This design was run with a modified .lib file in place of the original IHP SG13G2 PDK's. Gate delays, capacitances and power were changed (see the excerpt below), so these are not the results of the original IHP SG13G2. The PDK's .lef, .gds and wire RC files are unchanged.

$ cat src/rtl/uart_tx_param.sv
// rtl/uart_tx_param.sv - parametrised UART transmitter fed by a valid/ready word handshake
// Frame: start, DATA_BITS LSB first, optional parity, STOP_BITS stop bits; tx is registered.
module uart_tx_param #(
  parameter int CLK_FREQ     = 10000000,
  parameter int BAUDRATE     = 115200,
  parameter int DATA_BITS    = 8,
  parameter int PARITY       = 0,
  parameter int STOP_BITS    = 1,
  parameter int CLKS_PER_BIT = CLK_FREQ / BAUDRATE
) (
  input  logic                 clk,
  input  logic                 rst,
  input  logic [DATA_BITS-1:0] tx_data,
  input  logic                 tx_valid,
  output logic                 tx_ready,
  output logic                 busy,
  output logic                 tx
);

  localparam int CW = $clog2(CLKS_PER_BIT);
  localparam int IW = $clog2(DATA_BITS);
  localparam logic [CW-1:0] CNT_LAST  = CW'(CLKS_PER_BIT - 1);
  localparam logic [IW-1:0] DATA_LAST = IW'(DATA_BITS - 1);
  localparam logic [IW-1:0] STOP_LAST = IW'(STOP_BITS - 1);

  generate
    if (CLKS_PER_BIT < 2) begin : g_bad_clks_per_bit
      $error("uart_tx_param: CLKS_PER_BIT must be >= 2");
    end
    if (DATA_BITS < 5 || DATA_BITS > 9) begin : g_bad_data_bits
      $error("uart_tx_param: DATA_BITS must be 5..9");
    end
    if (PARITY < 0 || PARITY > 2) begin : g_bad_parity
      $error("uart_tx_param: PARITY must be 0, 1 or 2");
    end
    if (STOP_BITS != 1 && STOP_BITS != 2) begin : g_bad_stop_bits
      $error("uart_tx_param: STOP_BITS must be 1 or 2");
    end
  endgenerate

  typedef enum logic [2:0] {S_IDLE, S_START, S_DATA, S_PARITY, S_STOP} state_t;

  state_t               state;
  logic [CW-1:0]        cnt;
  logic [IW-1:0]        idx;
  logic [DATA_BITS-1:0] shreg;
  logic                 par_bit;
  logic                 bit_done;

  assign bit_done = (cnt == CNT_LAST);
  assign busy     = ~tx_ready;

  always_ff @(posedge clk) begin
    if (rst) begin
      state    <= S_IDLE;
      tx       <= 1'b1;
      tx_ready <= 1'b1;
      cnt      <= '0;
      idx      <= '0;
      shreg    <= '0;
      par_bit  <= 1'b0;
    end else begin
      // Bit-period counter runs in every non-idle state and wraps at each bit boundary.
      if (state != S_IDLE) begin
        cnt <= bit_done ? '0 : cnt + CW'(1);
      end
      case (state)
        S_IDLE: begin
          if (tx_valid) begin
            shreg    <= tx_data;
            par_bit  <= (PARITY == 1) ? ~(^tx_data) : (^tx_data);
            state    <= S_START;
            tx       <= 1'b0;
            tx_ready <= 1'b0;
            cnt      <= '0;
            idx      <= '0;
          end
        end
        S_START: begin
          if (bit_done) begin
            state <= S_DATA;
            tx    <= shreg[0];
          end
        end
        S_DATA: begin
          if (bit_done) begin
            shreg <= shreg >> 1;
            if (idx == DATA_LAST) begin
              idx <= '0;
              if (PARITY != 0) begin
                state <= S_PARITY;
                tx    <= par_bit;
              end else begin
                state <= S_STOP;
                tx    <= 1'b1;
              end
            end else begin
              idx <= idx + IW'(1);
              tx  <= shreg[1];
            end
          end
        end
        S_PARITY: begin
          if (bit_done) begin
            state <= S_STOP;
            tx    <= 1'b1;
          end
        end
        S_STOP: begin
          // idx is reused to count stop bits.
          if (bit_done) begin
            if (idx == STOP_LAST) begin
              idx      <= '0;
              state    <= S_IDLE;
              tx_ready <= 1'b1;
            end else begin
              idx <= idx + IW'(1);
            end
          end
        end
        default: begin
          state    <= S_IDLE;
          tx       <= 1'b1;
          tx_ready <= 1'b1;
        end
      endcase
    end
  end

endmodule
$ cat config.mk
export PLATFORM = ihp-sg13g2
export DESIGN_NAME = uart_tx_param
export DESIGN_NICKNAME = d
export VERILOG_FILES = /design/src/rtl/uart_tx_param.sv
export SDC_FILE = /design/constraint.sdc
export NUM_CORES = 1
export LEC_CHECK = 0
export BUFFER_PORTS_ARGS = -buffer_cell sg13g2_buf_2
export CORE_MARGIN = 20
export CORE_UTILIZATION = 55
export CTS_CLUSTER_SIZE = 6
export DETAILED_ROUTE_END_ITERATION = 10
export GPL_TIMING_DRIVEN = 0
export LIB_FILES = /design/modified/sg13g2_stdcell_typ_1p20V_25C.lib
export PLACE_DENSITY_LB_ADDON = 0.25
export SYNTH_ARGS = -nofsm -noshare
export SYNTH_HDL_FRONTEND = slang
export SYNTH_SLANG_ARGS = --single-unit
$ cat constraint.sdc
create_clock -name clk -period 3.7 [get_ports clk]
set_input_delay 0.37 -clock clk [delete_from_list [all_inputs] [get_ports clk]]
set_output_delay 0.37 -clock clk [all_outputs]
set_load 0.005 [all_outputs]
$ cat ihp-sg13g2_excerpts/config.mk
# Excerpt of ihp-sg13g2/config.mk
# A value set with ?= is a default, which the design's own settings replace.
export DONT_USE_CELLS += \
sg13g2_lgcp_1 \
sg13g2_sighold \
sg13g2_slgcp_1 \
sg13g2_dfrbp_2
export IO_PLACER_V ?= Metal2
export IO_PLACER_H ?= Metal3
export CORE_MARGIN ?= 17.5
export PLACE_DENSITY ?= 0.65
export MIN_ROUTING_LAYER    ?= Metal2
export MAX_ROUTING_LAYER    ?= Metal5
$ cat ihp-sg13g2_excerpts/tech.lef
# Excerpt of ihp-sg13g2/lef/sg13g2_tech.lef
LAYER Metal1
  TYPE ROUTING ;
  DIRECTION HORIZONTAL ;
  PITCH 0.42 ;
  WIDTH 0.16 ;
END Metal1
LAYER Metal2
  TYPE ROUTING ;
  DIRECTION VERTICAL ;
  PITCH 0.48 ;
  WIDTH 0.20 ;
END Metal2
LAYER Metal3
  TYPE ROUTING ;
  DIRECTION HORIZONTAL ;
  PITCH 0.42 ;
  WIDTH 0.20 ;
END Metal3
LAYER Metal4
  TYPE ROUTING ;
  DIRECTION VERTICAL ;
  PITCH 0.48 ;
  WIDTH 0.20 ;
END Metal4
LAYER Metal5
  TYPE ROUTING ;
  DIRECTION HORIZONTAL ;
  PITCH 0.42 ;
  WIDTH 0.20 ;
END Metal5
# Excerpt of ihp-sg13g2/lef/sg13g2_stdcell.lef
SITE CoreSite
  CLASS CORE ;
  SIZE 0.48 BY 3.78 ;
END CoreSite
$ cat ihp-sg13g2_excerpts/setRC.tcl
# Excerpt of ihp-sg13g2/setRC.tcl
# kohm/um and pF/um, for estimates until the routed wires are extracted.
set_layer_rc -layer Metal2 -resistance 2.53519E-03 -capacitance 1.69121E-04
set_layer_rc -layer Metal3 -resistance 1.54329E-03 -capacitance 1.82832E-04
set_layer_rc -layer Metal4 -resistance 6.31424E-04 -capacitance 1.66454E-04
set_layer_rc -layer Metal5 -resistance 6.84051E-04 -capacitance 8.57431E-05
set_wire_rc -signal -resistance 2.07259E-03 -capacitance 1.73072E-04
set_wire_rc -clock -resistance 2.48603E-03 -capacitance 1.44812E-04
$ cat ihp-sg13g2_excerpts/modified/cells.lib
/* modified .lib: these are not the original PDK's values */
/* Excerpt of the modified library that the flow read. It holds, for a selection of cell families,
   the type with the most total area after synthesis of run 1. It also covers part of the worst
   setup path after synthesis of run 1. Delay tables are given for some arcs of that path, cut to
   the rows and columns near its slews and loads. Of an arc's conditions, only those that set its
   delay on the path are kept. The other tables are samples, cut to their first index points.
   Everything else is left out. */
/* /design/modified/sg13g2_stdcell_typ_1p20V_25C.lib (modified) */
library (sg13g2_stdcell_typ_1p20V_25C) {
  delay_model : table_lookup;
  capacitive_load_unit (1,pf);
  leakage_power_unit : "1pW";
  time_unit : "1ns";
  voltage_unit : "1V";
  input_threshold_pct_fall : 50;
  input_threshold_pct_rise : 50;
  nom_voltage : 1.2;
  output_threshold_pct_fall : 50;
  output_threshold_pct_rise : 50;
  slew_lower_threshold_pct_fall : 20;
  slew_lower_threshold_pct_rise : 20;
  slew_upper_threshold_pct_fall : 80;
  slew_upper_threshold_pct_rise : 80;
  power_lut_template (POWER_7x7ds1) {
    variable_1 : input_transition_time;
    variable_2 : total_output_net_capacitance;
  }
  lu_table_template (TIMING_DELAY_7x7ds1) {
    variable_1 : input_net_transition;
    variable_2 : total_output_net_capacitance;
  }
  power_lut_template (passive_POWER_7x1ds1) {
    variable_1 : input_transition_time;
  }
  cell (sg13g2_a21oi_1) {
    area : 9.072;
    cell_leakage_power : 226.664;
    pin (Y) {
      direction : "output";
      function : "!((A1*A2)+B1)";
      max_capacitance : 0.3;
      timing () {
        related_pin : "A2";
        timing_sense : negative_unate;
        timing_type : combinational;
        cell_rise (TIMING_DELAY_7x7ds1) {
          index_1 ("0.0966, 0.174, 0.3294");
          index_2 ("0.001, 0.0234");
          values ( \
            "0.120531, 0.318474", \
            "0.145197, 0.35884", \
            "0.177422, 0.430008" \
          );
        }
      }
    }
    pin (A1) {
      direction : "input";
      capacitance : 0.00358656;
      rise_capacitance : 0.00355324;
      fall_capacitance : 0.00361988;
    }
    pin (A2) {
      direction : "input";
      capacitance : 0.00362889;
      rise_capacitance : 0.00368403;
      fall_capacitance : 0.00357376;
    }
    pin (B1) {
      direction : "input";
      capacitance : 0.00342517;
      rise_capacitance : 0.00350907;
      fall_capacitance : 0.00334127;
    }
  }
  cell (sg13g2_and2_1) {
    area : 9.072;
    cell_leakage_power : 214.672;
    pin (X) {
      direction : "output";
      function : "(A*B)";
      max_capacitance : 0.3;
      timing () {
        related_pin : "A";
        timing_sense : positive_unate;
        timing_type : combinational;
        cell_rise (TIMING_DELAY_7x7ds1) {
          index_1 ("0.0186, 0.0966");
          index_2 ("0.001, 0.0234, 0.039");
          values ( \
            "0.0556899, 0.113469, 0.150179", \
            "0.0827292, 0.141326, 0.177972" \
          );
        }
      }
    }
    pin (A) {
      direction : "input";
      capacitance : 0.0033816;
      rise_capacitance : 0.00338401;
      fall_capacitance : 0.00337918;
    }
    pin (B) {
      direction : "input";
      capacitance : 0.00337304;
      rise_capacitance : 0.00344403;
      fall_capacitance : 0.00330204;
    }
  }
  cell (sg13g2_buf_8) {
    area : 23.5872;
    cell_leakage_power : 942.058;
    pin (X) {
      direction : "output";
      function : "A";
      max_capacitance : 2.4;
      timing () {
        related_pin : "A";
        timing_sense : positive_unate;
        timing_type : combinational;
        cell_fall (TIMING_DELAY_7x7ds1) {
          index_1 ("0.0186, 0.0966, 0.174");
          index_2 ("0.001, 0.1872");
          values ( \
            "0.0895179, 0.182589", \
            "0.142281, 0.23707", \
            "0.177411, 0.275273" \
          );
        }
      }
    }
    pin (A) {
      direction : "input";
      capacitance : 0.0087371;
      rise_capacitance : 0.00888303;
      fall_capacitance : 0.00859117;
    }
  }
  cell (sg13g2_dfrbpq_1) {
    area : 48.9888;
    cell_leakage_power : 980.191;
    pin (Q) {
      direction : "output";
      function : "IQ";
      max_capacitance : 0.3;
      timing () {
        related_pin : "CLK";
        timing_sense : non_unate;
        timing_type : rising_edge;
        cell_fall (TIMING_DELAY_7x7ds1) {
          index_1 ("0.0186, 0.0966");
          index_2 ("0.001, 0.0234, 0.039");
          values ( \
            "0.192856, 0.261398, 0.304664", \
            "0.239868, 0.308566, 0.352004" \
          );
        }
      }
    }
    pin (CLK) {
      direction : "input";
      capacitance : 0.00373907;
      rise_capacitance : 0.00400862;
      fall_capacitance : 0.00342459;
      internal_power () {
        rise_power (passive_POWER_7x1ds1) {
          index_1 ("0.0186, 0.0966");
          values ( \
            "0.0100526, 0.00970106" \
          );
        }
      }
    }
    pin (D) {
      direction : "input";
      capacitance : 0.00191649;
      rise_capacitance : 0.00190287;
      fall_capacitance : 0.00193012;
    }
    pin (RESET_B) {
      direction : "input";
      capacitance : 0.00686699;
      rise_capacitance : 0.0068804;
      fall_capacitance : 0.00685581;
    }
    ff (IQ,IQN) {
      clear : "RESET_B'";
      clocked_on : "CLK";
      next_state : "D";
    }
  }
  cell (sg13g2_inv_1) {
    area : 5.4432;
    cell_leakage_power : 154.988;
    pin (Y) {
      direction : "output";
      function : "!(A)";
      max_capacitance : 0.3;
      timing () {
        related_pin : "A";
        timing_sense : negative_unate;
        timing_type : combinational;
        cell_rise (TIMING_DELAY_7x7ds1) {
          index_1 ("0.0186, 0.0966");
          index_2 ("0.001, 0.0234, 0.039");
          values ( \
            "0.0195365, 0.0806521, 0.12173", \
            "0.0378417, 0.12101, 0.163725" \
          );
        }
      }
    }
    pin (A) {
      direction : "input";
      capacitance : 0.00364166;
      rise_capacitance : 0.00370738;
      fall_capacitance : 0.00357595;
    }
  }
  cell (sg13g2_mux2_1) {
    area : 18.144;
    cell_leakage_power : 470.507;
    pin (X) {
      direction : "output";
      function : "(!S*A0)+(S*A1)";
      max_capacitance : 0.3;
      timing () {
        related_pin : "S";
        timing_sense : negative_unate;
        timing_type : combinational;
        when : "(A0 * !A1)";
        cell_fall (TIMING_DELAY_7x7ds1) {
          index_1 ("0.174, 0.3294");
          index_2 ("0.001, 0.0234, 0.039");
          values ( \
            "0.175872, 0.235829, 0.268951", \
            "0.203642, 0.263684, 0.296716" \
          );
        }
      }
      internal_power () {
        related_pin : "S";
        rise_power (POWER_7x7ds1) {
          index_1 ("0.0186, 0.0966");
          index_2 ("0.001, 0.0234, 0.039");
          values ( \
            "0.00707988, 0.00737675, 0.0073982", \
            "0.00700864, 0.00729045, 0.007336" \
          );
        }
      }
    }
    pin (A0) {
      direction : "input";
      capacitance : 0.00389277;
      rise_capacitance : 0.00395221;
      fall_capacitance : 0.00383331;
    }
    pin (A1) {
      direction : "input";
      capacitance : 0.00403845;
      rise_capacitance : 0.00409766;
      fall_capacitance : 0.00397925;
    }
    pin (S) {
      direction : "input";
      capacitance : 0.00707043;
      rise_capacitance : 0.00713523;
      fall_capacitance : 0.00700564;
    }
  }
  cell (sg13g2_nand2b_1) {
    area : 9.072;
    cell_leakage_power : 288.104;
    pin (Y) {
      direction : "output";
      function : "!(!A_N*B)";
      max_capacitance : 0.3;
    }
    pin (A_N) {
      direction : "input";
      capacitance : 0.00239913;
      rise_capacitance : 0.00243115;
      fall_capacitance : 0.00236712;
    }
    pin (B) {
      direction : "input";
      capacitance : 0.00323715;
      rise_capacitance : 0.00336377;
      fall_capacitance : 0.00311053;
    }
  }
  cell (sg13g2_nand4_1) {
    area : 10.8864;
    pin (Y) {
      direction : "output";
      function : "!(A*B*C*D)";
      max_capacitance : 0.3;
      timing () {
        related_pin : "D";
        timing_sense : negative_unate;
        timing_type : combinational;
        cell_fall (TIMING_DELAY_7x7ds1) {
          index_1 ("0.174, 0.3294, 0.6408");
          index_2 ("0.001, 0.0234, 0.039");
          values ( \
            "0.150535, 0.372989, 0.519892", \
            "0.181463, 0.421278, 0.571875", \
            "0.223284, 0.502629, 0.663545" \
          );
        }
      }
    }
    pin (A) {
      direction : "input";
      capacitance : 0.003072;
      rise_capacitance : 0.00310564;
      fall_capacitance : 0.00303835;
    }
    pin (B) {
      direction : "input";
      capacitance : 0.00322106;
      rise_capacitance : 0.00332447;
      fall_capacitance : 0.00311765;
    }
    pin (C) {
      direction : "input";
      capacitance : 0.0032411;
      rise_capacitance : 0.00335811;
      fall_capacitance : 0.0031241;
    }
    pin (D) {
      direction : "input";
      capacitance : 0.00320929;
      rise_capacitance : 0.00333976;
      fall_capacitance : 0.00307884;
    }
  }
  cell (sg13g2_nor2_1) {
    area : 7.2576;
    pin (Y) {
      direction : "output";
      function : "!(A+B)";
      max_capacitance : 0.3;
      timing () {
        related_pin : "B";
        timing_sense : negative_unate;
        timing_type : combinational;
        cell_rise (TIMING_DELAY_7x7ds1) {
          index_1 ("0.0186, 0.0966");
          index_2 ("0.001, 0.0234, 0.039, 0.0648");
          values ( \
            "0.0329626, 0.156132, 0.239919, 0.37775", \
            "0.054236, 0.188965, 0.272844, 0.411207" \
          );
        }
      }
    }
    pin (A) {
      direction : "input";
      capacitance : 0.00310149;
      rise_capacitance : 0.00307242;
      fall_capacitance : 0.00313056;
    }
    pin (B) {
      direction : "input";
      capacitance : 0.00297744;
      rise_capacitance : 0.00305263;
      fall_capacitance : 0.00290225;
    }
  }
  cell (sg13g2_nor3_1) {
    area : 9.072;
    cell_leakage_power : 132.167;
    pin (Y) {
      direction : "output";
      function : "!(A+B+C)";
      max_capacitance : 0.3;
      internal_power () {
        related_pin : "C";
        rise_power (POWER_7x7ds1) {
          index_1 ("0.0186, 0.0966, 0.174");
          index_2 ("0.001, 0.0234, 0.039");
          values ( \
            "0.00423973, 0.0047061, 0.00469692", \
            "0.00404706, 0.0043999, 0.00442143", \
            "0.00421514, 0.00432031, 0.00434266" \
          );
        }
      }
    }
    pin (A) {
      direction : "input";
      capacitance : 0.0030712;
      rise_capacitance : 0.00302953;
      fall_capacitance : 0.00311286;
    }
    pin (B) {
      direction : "input";
      capacitance : 0.00308271;
      rise_capacitance : 0.0030729;
      fall_capacitance : 0.00309252;
    }
    pin (C) {
      direction : "input";
      capacitance : 0.00295674;
      rise_capacitance : 0.0030357;
      fall_capacitance : 0.00287777;
    }
  }
  cell (sg13g2_o21ai_1) {
    area : 9.072;
    cell_leakage_power : 253.28;
    pin (Y) {
      direction : "output";
      function : "!((A1+A2)*B1)";
      max_capacitance : 0.3;
      timing () {
        related_pin : "A1";
        timing_sense : negative_unate;
        timing_type : combinational;
        cell_rise (TIMING_DELAY_7x7ds1) {
          index_1 ("0.0186, 0.0966");
          index_2 ("0.001, 0.0234, 0.039");
          values ( \
            "0.0975886, 0.326495, 0.483237", \
            "0.139209, 0.373807, 0.530961" \
          );
        }
      }
    }
    pin (A1) {
      direction : "input";
      capacitance : 0.00401214;
      rise_capacitance : 0.00412237;
      fall_capacitance : 0.00390191;
    }
    pin (A2) {
      direction : "input";
      capacitance : 0.00397531;
      rise_capacitance : 0.00419777;
      fall_capacitance : 0.00375286;
    }
    pin (B1) {
      direction : "input";
      capacitance : 0.00381946;
      rise_capacitance : 0.00392655;
      fall_capacitance : 0.00371237;
    }
  }
  cell (sg13g2_or3_1) {
    area : 12.7008;
    cell_leakage_power : 288.958;
    pin (X) {
      direction : "output";
      function : "(A+B+C)";
      max_capacitance : 0.3;
      timing () {
        related_pin : "A";
        timing_sense : positive_unate;
        timing_type : combinational;
        cell_rise (TIMING_DELAY_7x7ds1) {
          index_1 ("0.0186, 0.0966, 0.174");
          index_2 ("0.001, 0.0234");
          values ( \
            "0.0723032, 0.148061", \
            "0.118095, 0.194294", \
            "0.149228, 0.22665" \
          );
        }
      }
    }
    pin (A) {
      direction : "input";
      capacitance : 0.00347627;
      rise_capacitance : 0.00349045;
      fall_capacitance : 0.0034621;
    }
    pin (B) {
      direction : "input";
      capacitance : 0.00338702;
      rise_capacitance : 0.00343627;
      fall_capacitance : 0.00333778;
    }
    pin (C) {
      direction : "input";
      capacitance : 0.00322013;
      rise_capacitance : 0.00334918;
      fall_capacitance : 0.00309109;
    }
  }
  cell (sg13g2_tiehi) {
    area : 7.2576;
    cell_leakage_power : 147.488;
    pin (L_HI) {
      direction : "output";
      function : "1";
    }
  }
  cell (sg13g2_xnor2_1) {
    area : 14.5152;
    cell_leakage_power : 317.47;
    pin (Y) {
      direction : "output";
      function : "!(A^B)";
      max_capacitance : 0.3;
      timing () {
        related_pin : "A";
        timing_sense : non_unate;
        timing_type : combinational;
        cell_rise (TIMING_DELAY_7x7ds1) {
          index_1 ("0.0186, 0.0966");
          index_2 ("0.001, 0.0234");
          values ( \
            "0.0543961, 0.186415", \
            "0.0819378, 0.218583" \
          );
        }
      }
    }
    pin (A) {
      direction : "input";
      capacitance : 0.00702724;
      rise_capacitance : 0.00706873;
      fall_capacitance : 0.00698575;
    }
    pin (B) {
      direction : "input";
      capacitance : 0.00636039;
      rise_capacitance : 0.00638701;
      fall_capacitance : 0.00633376;
    }
  }
}
The following results are with the modified .lib, not the original.
# Use of the excerpt's cells after synthesis of run 1
# synth_cells_by_type
cell_type	count	area_um2
dfrbpq_1	23	1126.7
nor3_1	20	181.4
nor2_1	23	166.9
mux2_1	8	145.2
a21oi_1	15	136.1
o21ai_1	10	90.7
nand2b_1	8	72.6
or3_1	4	50.8
buf_8	2	47.2
inv_1	7	38.1
and2_1	4	36.3
nand4_1	3	32.7
xnor2_1	1	14.5
tiehi	1	7.3
other types (12)	38	397.2
total	167	2543.7

# Worst setup path after synthesis of run 1, arc by arc
# Ideal clock, no wire load.
# synth_launch
path_kind	reg-to-reg
launch_clock_arrival_ns	0.0000
# synth_path_arcs
cell_type	arc	edges	input_slew_ns	output_load_pF	cell_delay_ns	t_out_ns
dfrbpq_1	CLK -> Q	rise -> fall	0.0000	0.0086	0.2049	0.2049
buf_8	A -> X	fall -> fall	0.0453	0.0315	0.1229	0.3278
nor2_1	B -> Y	fall -> rise	0.0400	0.0246	0.1717	0.4995
mux2_1	S -> X	rise -> fall	0.2023	0.0035	0.1876	0.6871
a221oi_1	B1 -> Y	fall -> rise	0.0343	0.0119	0.2878	0.9749
nand4_1	D -> Y	rise -> fall	0.3138	0.0036	0.2057	1.1806
a21oi_1	A2 -> Y	fall -> rise	0.1152	0.0019	0.1346	1.3152
# synth_path_end
arrival_ns	1.3152
t_required_ns	3.5245
slack_ns	2.2093

The following results are with the modified .lib, not the original.
==> results of run 1 <==
==> critical path, delay by kind of cell (launching register included) <==
family,cells,cell delay (ps)
buffers and inverters,4,710
AOI/OAI and AO/OA,2,560
and+or+nand+nor,3,510
DFF,1,280
==> final cells by class <==
class	count	area share (%)
inverters	7	1.30
clock buffers	6	2.04
repair buffers	21	5.99
flip-flops and latches	23	38.3
plain buffers	8	3.58
multi-input cells	128	43.1
tie cells	23	5.68
==> worst min-delay path by stage <==
stage	start	endpoint	slack (ps)	depth (start not counted)
final	tx_data[7]	shreg[7]	360	3
after detailed placement	shreg[4]	shreg[4]	360	2
after global routing	tx_data[7]	shreg[7]	310	3
after global placement	shreg[6]	shreg[6]	350	2
after floorplan	shreg[0]	shreg[0]	340	2
after CTS	tx_data[7]	shreg[7]	330	3
==> per-layer routing <==
layer | share of wire, % | wire length (um) | track usage [%] | up-vias
Metal1 | - | - | - | 681
Metal2 | 52 | 2290 | 13.8 | 590
Metal3 | 42 | 1850 | 8.37 | 43
Metal4 | 4.7 | 204 | 0 | 2
Metal5 | 0.69 | 30 | 0 | -
==> logic make-up after synthesis <==
group / synth area share (%)
flip-flops: 44.3
multiplexers: 5.71
AND/OR/NAND/NOR: 29.9
buffers and inverters: 5.64
AO/OA/AOI/OAI: 13.6
other: 0.285
XOR/XNOR: 0.571
==> registers in the layout (all words and copies together) (netlist names) <==
signal    flops
idx           3
cnt           7
tx            1
tx_ready      1
shreg         8
state         3
==> report_power, final <==
part / internal [W] / switching, W
logic: 0.0000382 / 0.0000431
registers: 0.000316 / 0.00000673
clock network: 0.0000404 / 0.0000606
total: 0.000394 / 0.000110
==> cells in the final DEF (no fill, tap or decap) <==
cell type | Yosys | layout
tiehi | 1 | 23
a21oi_2 | 1 | 1
nor2b_1 | 4 | 4
a221oi_1 | 5 | 5
buf_8 | 2 | 2
o21ai_1 | 10 | 10
nand3b_1 | 4 | 4
and2_1 | 4 | 4
inv_1 | 7 | 7
nor2_1 | 23 | 23
nand2_1 | 9 | 9
or2_1 | 3 | 3
or4_1 | 1 | 1
dfrbpq_1 | 23 | 23
buf_2 | 0 | 18
nand4_1 | 3 | 3
xnor2_1 | 1 | 1
buf_1 | 4 | 12
buf_4 | 2 | 3
mux2_1 | 8 | 8
a22oi_1 | 3 | 3
a21oi_1 | 15 | 15
nand2b_1 | 8 | 8
or3_1 | 4 | 4
nor3_1 | 20 | 20
or4_2 | 1 | 1
nand3_1 | 1 | 1
==> stage by stage <==
step / power [W] / util, % / area, um2 / worst slack [ps]
floorplan: 0.000389 / - / 2700 / 2210
global placement: 0.000406 / 64.9 / 2820 / 2040
detailed placement: 0.000411 / 66.2 / 2880 / 1570
CTS: 0.000509 / 67.6 / 2940 / 1510
global route: 0.000527 / 67.6 / 2940 / 1320
finish: 0.000505 / 67.6 / 2940 / 1490
==> impl_metrics.env, run 1 <==
export IMPL_endpoint_kind="flip-flop"
export IMPL_io_pins=14
export IMPL_synth_commonest_cells="dfrbpq_1, nor2_1, nor3_1"
export IMPL_status="completed"
export IMPL_path_max_fanout=8
export IMPL_avgSynthCellArea_um2=15.2
export IMPL_grt_pass1_vias=1281
export IMPL_die_w_um=108
export IMPL_power_density_nw_per_um2=172
export IMPL_max_clock_freq_ghz=0.453
export IMPL_std_cell_rows=17
export IMPL_postCtsSetupBuffers=0
export IMPL_port_buffers=13
export IMPL_hold_viol=0
export IMPL_antenna_cells=0
export IMPL_taps=0
export IMPL_cts_max_level=2
export IMPL_grt_usage_pct=5.37
export IMPL_dp_hpwl_mm=3.45
export IMPL_clkLatencyLatePin_ps=320
export IMPL_initial_core_util_pct=58.5
export IMPL_finalCritPeriodShare_pct=59.7
export IMPL_holdCritPathClass="input port to flip-flop"
export IMPL_timing_rr_end="state[1]"
export IMPL_vias=1316
export IMPL_critPathArrivalTime_ps=2350
export IMPL_cts_buffers=5
export IMPL_syn_to_final_growth_pct=15.5
export IMPL_criticalPathCategory="flip-flop to flip-flop"
export IMPL_antenna_found_initial=0
export IMPL_cp_required_ps=3840
export IMPL_regToRegSetupSlack_ps=1490
export IMPL_multi_input_area_um2=1270
export IMPL_rsz0062_at_grt="false"
export IMPL_setup_viol=0
export IMPL_fill_cells=229
export IMPL_synth_flop_cell="dfrbpq_1"
export IMPL_ant_nets=0
export IMPL_cts_resized=0
export IMPL_worstPathCellList="buf_8, buf_1, or2_1, buf_8, buf_1, nor2_1, a221oi_1, nand4_1, a21oi_1"
export IMPL_drive_above_1_share_pct=11.6
export IMPL_grt_overflow_total=0
export IMPL_netlist_instances=167
export IMPL_tightestPinTransition_ps=382
export IMPL_synth_area_um2=2540
export IMPL_postCtsHoldBufs=0
export IMPL_synth_area_leaders="dfrbpq_1, nor3_1, nor2_1, mux2_1, a21oi_1"
export IMPL_reg2reg_depth=9
export IMPL_die_h_um=108
export IMPL_cts_sinks=23
export IMPL_slowest_delay_ps=400
export IMPL_grt_first_pass_wirelength_mm=7.18
export IMPL_synth_top_area_share_pct=44.3
export IMPL_gp_congestion=0.481
export IMPL_endpoint="state[1]"
export IMPL_yosysSeqAreaShare_pct=44.3
export IMPL_route_detailed_drc=0
export IMPL_synth_cell_type_count=26
export IMPL_path_clk_slew_ps=110
export IMPL_vdd_drop_max_uv=1180
export IMPL_cts_tree="built"
export IMPL_fp_dieArea_um2=11700
export IMPL_cts_root_buffer="buf_2"
export IMPL_synth_top_area_cell="dfrbpq_1"
export IMPL_wire_per_inst_um=20.3
export IMPL_dr_pass1_iters=4
export IMPL_dr_first_iter_drc_count=85
export IMPL_cap_violations=0
export IMPL_regArea_um2=1130
export IMPL_r2r_start="state[0]"
export IMPL_slowest_stage="a221oi_1"
export IMPL_startpoint_type="flip-flop"
export IMPL_core_area_um2=4350
export IMPL_fin_skew_ps=20.2
export IMPL_cts_max_path_buffers=2
export IMPL_wl_mm=4.38
export IMPL_yosysWarnings=1
export IMPL_slew_violations=0
export IMPL_place_inst=210
export IMPL_leakage_nw=228
export IMPL_viasPerCell=6.09
export IMPL_finalSetupTns_ps=0
export IMPL_maxSlewHeadroom_pct=84.8
export IMPL_drv_fanout=0
export IMPL_period_needed_ps=2210
export IMPL_crit_start="state[0]"
export IMPL_grt_max_degree=9
export IMPL_fin_nets=228
export IMPL_ys_ff_latch=23
export IMPL_hold_ws_ps=358
export IMPL_final_cells=216
Note: power is estimated with default switching activity, not from simulation.
==> run 2: changes to the inputs <==
==> constraint.sdc (replaced) <==
create_clock -name clk -period 2.1 [get_ports clk]
set_input_delay 0.21 -clock clk [delete_from_list [all_inputs] [get_ports clk]]
set_output_delay 0.21 -clock clk [all_outputs]
set_load 0.005 [all_outputs]
The following results are with the modified .lib, not the original.
==> impl_metrics.env, run 2 (synthesized netlist as in run 1, its figures left out) <==
export IMPL_design_area_um2=2960
export IMPL_period_needed_ps=1950
export IMPL_dr_first_iter_drc_count=60
export IMPL_vdd_drop_max_uv=2070
export IMPL_rsz0062_at_grt="false"
export IMPL_viasPerCell=6.01
export IMPL_cp_required_ps=2260
export IMPL_tightestPinTransition_ps=370
export IMPL_leakage_nw=226
export IMPL_status="completed"
export IMPL_place_area_um2=2880
export IMPL_dr_max_layer_used="Metal5"
export IMPL_grt_first_pass_wirelength_mm=7.19
export IMPL_fin_nets=230
export IMPL_cts_root_buffer="buf_2"
export IMPL_drv_fanout=0
export IMPL_criticalPathCategory="flip-flop to flip-flop"
export IMPL_fin_skew_ps=23.0
export IMPL_setup_viol=0
export IMPL_antenna_found_initial=0
export IMPL_port_buffers=13
export IMPL_finalSetupTns_ps=0
export IMPL_wl_mm=4.40
export IMPL_std_cell_rows=17
export IMPL_route_detailed_drc=0
export IMPL_fp_dieArea_um2=11700
export IMPL_cts_max_level=2
export IMPL_wire_per_inst_um=20.2
export IMPL_drive_above_1_share_pct=12.4
export IMPL_slew_violations=0
export IMPL_wl_metal2_mm=2.33
export IMPL_cts_tree="built"
export IMPL_vias=1310
export IMPL_grt_pass1_vias=1282
export IMPL_combinationalPowerShare_pct=16.3
export IMPL_cts_sinks=23
export IMPL_dr_pass1_iters=4
export IMPL_ant_nets=0
export IMPL_startpoint_type="flip-flop"
export IMPL_grt_max_degree=9
export IMPL_clkLatencyLatePin_ps=320
export IMPL_cap_violations=0
export IMPL_power_frac_clock_pct=20.1
export IMPL_switching_share_pct=22.0
export IMPL_hold_viol=0
export IMPL_final_cell_mix="nor2_1, dfrbpq_1, tiehi"
export IMPL_regMostFlops="shreg"
export IMPL_core_area_um2=4350
export IMPL_initial_core_util_pct=58.5
export IMPL_grt_overflow_total=0
export IMPL_dp_hpwl_mm=3.45
export IMPL_postCtsHoldBufs=0
export IMPL_die_h_um=108
export IMPL_taps=0
export IMPL_wl_metal3_mm=1.86
export IMPL_top_regs="shreg x8, cnt x7"
export IMPL_finalCritPeriodShare_pct=92.9
export IMPL_critPathArrivalTime_ps=2110
export IMPL_crit_start="state[0]"
export IMPL_power_frac_seq_pct=63.5
export IMPL_power_switching_w=0.000197
export IMPL_p_int_w=0.000696
export IMPL_r2r_start="state[0]"
export IMPL_cts_buffers=5
export IMPL_path_max_fanout=8
export IMPL_gp_congestion=0.481
export IMPL_path_clk_slew_ps=110
export IMPL_endpoint_kind="flip-flop"
export IMPL_cts_max_path_buffers=2
export IMPL_grt_usage_pct=5.37
export IMPL_syn_to_final_growth_pct=16.3
export IMPL_power_density_nw_per_um2=302
export IMPL_die_w_um=108
export IMPL_worstHoldStart="tx_data[7]"
export IMPL_route_metal4_wl_um=186
export IMPL_antenna_cells=0
export IMPL_holdCritPathClass="input port to flip-flop"
export IMPL_io_pins=14
export IMPL_largest_reg_flops=8
export IMPL_max_clock_freq_ghz=0.512
export IMPL_hold_ws_ps=193
export IMPL_maxSlewHeadroom_pct=85.2
-- run 2: cell count changes in the layout (fill, tap and decap cells not counted), sizes merged --
| cell | previous run | this run |
|---|---|---|
| buf | 35 | 37 |
-- run 2: final timing paths --
kind                                 end  slack, ps  depth (start not counted)
worst max-delay path            state[1]        150                         10
worst min-delay path            shreg[7]        190                          3
worst max register to register  state[1]        150                         10
worst min register to register  shreg[4]        390                          2
-- run 2: worst max-delay path, cell delays in order, from the launching register on --
cell	delay (ps)
dfrbpq_1	280
buf_8	120
buf_2	170
or2_1	140
buf_8	110
buf_2	170
nor2_1	70
a221oi_1	310
buf_1	210
nand2b_1	100
a21oi_1	120
-- run 2: power groups by stage --
stage,logic (W),registers [W],clock network [W]
after CTS,0.000144,0.000568,0.000186
final,0.000146,0.000568,0.000180
after floorplan,0.000104,0.000581,0
after global routing,0.000160,0.000569,0.000203
after global placement,0.000132,0.000582,0
after detailed placement,0.000141,0.000584,0
-- run 2: cell type report --
cell class | instances | area, um2
Inverter | 7 | 38.1
Timing Repair Buffer | 23 | 194
Clock buffer | 6 | 59.9
Tie cell | 23 | 167
Multi-Input combinational cell | 128 | 1270
Sequential cell | 23 | 1130
Buffer | 8 | 105
Fill cell | 228 | 1390
-- run 2: metrics by stage --
| step | util [%] | std cells | setup WS [ps] | total power (W) |
|---|---|---|---|---|
| final | 68.0 | 218 | 148 | 0.000893 |
| after global routing | 68.0 | 218 | 50.4 | 0.000931 |
| after CTS | 68.0 | 218 | 97.6 | 0.000898 |
| after detailed placement | 66.2 | 210 | -31.4 | 0.000725 |
| after global placement | 64.9 | 202 | 437 | 0.000715 |
| after floorplan | - | 189 | 609 | 0.000685 |
-- run 2: layer usage --
layer / track usage (%) / up-vias
Metal5: 0 / -
Metal2: 13.8 / 580
Metal1: - / 686
Metal3: 8.37 / 42
Metal4: 0 / 2
-- run 2: timing repair --
action	in CTS	in global routing
endpoints found under the setup margin	1	3
resized for setup	1	1
pin swaps	1	0
setup buffers	2	0
==> run 3: changes to the inputs <==
--- a/config.mk
+++ b/config.mk
@@ -12,7 +12,7 @@
 export DETAILED_ROUTE_END_ITERATION = 10
 export GPL_TIMING_DRIVEN = 0
 export LIB_FILES = /design/modified/sg13g2_stdcell_typ_1p20V_25C.lib
-export PLACE_DENSITY_LB_ADDON = 0.25
+export PLACE_DENSITY = 0.77
 export SYNTH_ARGS = -nofsm -noshare
 export SYNTH_HDL_FRONTEND = slang
 export SYNTH_SLANG_ARGS = --single-unit
The following results are with the modified .lib, not the original.
==> impl_metrics.env, run 3 (synthesized netlist as in run 1, its figures left out) <==
export IMPL_status="completed"
export IMPL_port_buffers=13
export IMPL_grt_first_pass_wirelength_mm=7.39
export IMPL_cts_buffers=5
export IMPL_cts_max_level=2
export IMPL_worstPathCellList="buf_8, buf_1, nor2_1, mux2_1, a221oi_1, nand4_1, a21oi_1"
export IMPL_postCtsHoldBufs=0
export IMPL_postCtsSetupBuffers=0
export IMPL_cts_sinks=23
export IMPL_path_clk_slew_ps=120
export IMPL_grt_overflow_total=0
export IMPL_criticalPathCategory="flip-flop to flip-flop"
export IMPL_crit_family="compound AO/OA/AOI/OAI gates"
export IMPL_dr_pass1_iters=4
export IMPL_holdCritPathClass="input port to flip-flop"
export IMPL_period_needed_ps=1920
export IMPL_largest_reg_flops=8
export IMPL_regMostFlops="shreg"
export IMPL_wire_per_inst_um=20.9
export IMPL_gp_congestion=0.502
export IMPL_grt_usage_pct=5.57
export IMPL_cts_resized=0
export IMPL_place_area_um2=2880
export IMPL_final_cells=216
export IMPL_antenna_found_initial=0
export IMPL_clkLatencyLatePin_ps=320
export IMPL_top_regs="shreg x8, cnt x7"
export IMPL_fp_dieArea_um2=11700
export IMPL_cts_root_buffer="buf_2"
export IMPL_endpoint_kind="flip-flop"
export IMPL_startpoint_type="flip-flop"
export IMPL_taps=0
export IMPL_drive_above_1_share_pct=11.6
export IMPL_slowest_delay_ps=340
export IMPL_slowest_stage="a221oi_1"
export IMPL_cp_num_buf_inv=2
export IMPL_io_pins=14
export IMPL_max_clock_freq_ghz=0.522
export IMPL_slew_violations=0
export IMPL_vias=1298
export IMPL_fin_nets=228
export IMPL_die_w_um=108
export IMPL_regToRegSetupSlack_ps=180
export IMPL_rsz0062_at_grt="false"
export IMPL_final_cell_mix="nor2_1, dfrbpq_1, tiehi"
export IMPL_dr_first_iter_drc_count=108
export IMPL_viasPerCell=6.01
export IMPL_initial_core_util_pct=58.5
export IMPL_regArea_um2=1130
export IMPL_multi_input_area_um2=1270
export IMPL_path_max_fanout=8
export IMPL_critPathArrivalTime_ps=2070
export IMPL_antenna_cells=0
export IMPL_die_h_um=108
export IMPL_syn_to_final_growth_pct=15.5
export IMPL_std_cell_rows=17
export IMPL_ant_nets=0
export IMPL_finalSetupTns_ps=0
export IMPL_grt_pass1_vias=1221
export IMPL_cts_max_path_buffers=2
export IMPL_dp_hpwl_mm=3.61
export IMPL_drv_fanout=0
export IMPL_leakage_nw=227
export IMPL_power_density_nw_per_um2=304
export IMPL_cp_required_ps=2260
export IMPL_vdd_drop_max_uv=3070
export IMPL_finalCritPeriodShare_pct=91.3
export IMPL_core_area_um2=4350
export IMPL_maxSlewHeadroom_pct=83.3
export IMPL_cap_violations=0
export IMPL_setup_viol=0
export IMPL_fill_cells=219
export IMPL_route_detailed_drc=0
export IMPL_cts_tree="built"
export IMPL_tightestPinTransition_ps=419
export IMPL_fin_skew_ps=10.6
export IMPL_hold_viol=0
export IMPL_design_area_um2=2940
export IMPL_place_inst=210
export IMPL_grt_max_degree=9
export IMPL_wl_mm=4.52
run 3: cell count changes in the layout (fill, tap and decap cells not counted):
| cell | before | now |
|---|---|---|
| buf_2 | 20 | 18 |
run 3: path summary, 6_finish.rpt:
| kind | from | to | depth (start not counted) |
|---|---|---|---|
| setup / recovery | state[0] | state[1] | 7 |
| hold reg to reg | shreg[2] | shreg[2] | 2 |
| setup reg to reg | state[0] | state[1] | 7 |
| hold / removal | tx_data[7] | shreg[7] | 3 |
run 3: cell type report:
| class | count | area share, % |
|---|---|---|
| Multi-Input combinational cell | 128 | 43.1 |
| Sequential cell | 23 | 38.3 |
| Clock buffer | 6 | 2.04 |
| Timing Repair Buffer | 21 | 5.99 |
| Inverter | 7 | 1.30 |
| Tie cell | 23 | 5.68 |
| Buffer | 8 | 3.58 |
run 3: report_power, final:
part	switching, W	internal, W
Combinational	0.0000760	0.0000673
Sequential	0.0000122	0.000556
Clock	0.000112	0.0000713
run 3: worst register-to-register path: cells and delay by family, from the launching register on:
kind,cells,stage delay [ps]
AO/OA/AOI/OAI,2,490
buffers and inverters,2,320
flip-flops,1,270
AND/OR/NAND/NOR,2,480
multiplexers,1,200
run 3: through the flow:
step                hold slack (ps)  power [W]  utilization, %  setup WS (ps)
floorplan                       340   0.000685               -            609
global placement                354   0.000715            64.9            460
detailed placement              362   0.000725            66.2            243
CTS                             154   0.000896            67.6            207
global route                    154   0.000930            67.6           75.4
finish                          158   0.000895            67.6            183
run 3: routing by layer:
metal	part of all wire, %	global-route usage [%]	up-vias	wire (um)
Metal2	53	15.6	567	2410
Metal1	-	-	680	-
Metal4	6.2	0	0	280
Metal3	40	7.74	51	1830
Metal5	0	0	-	0
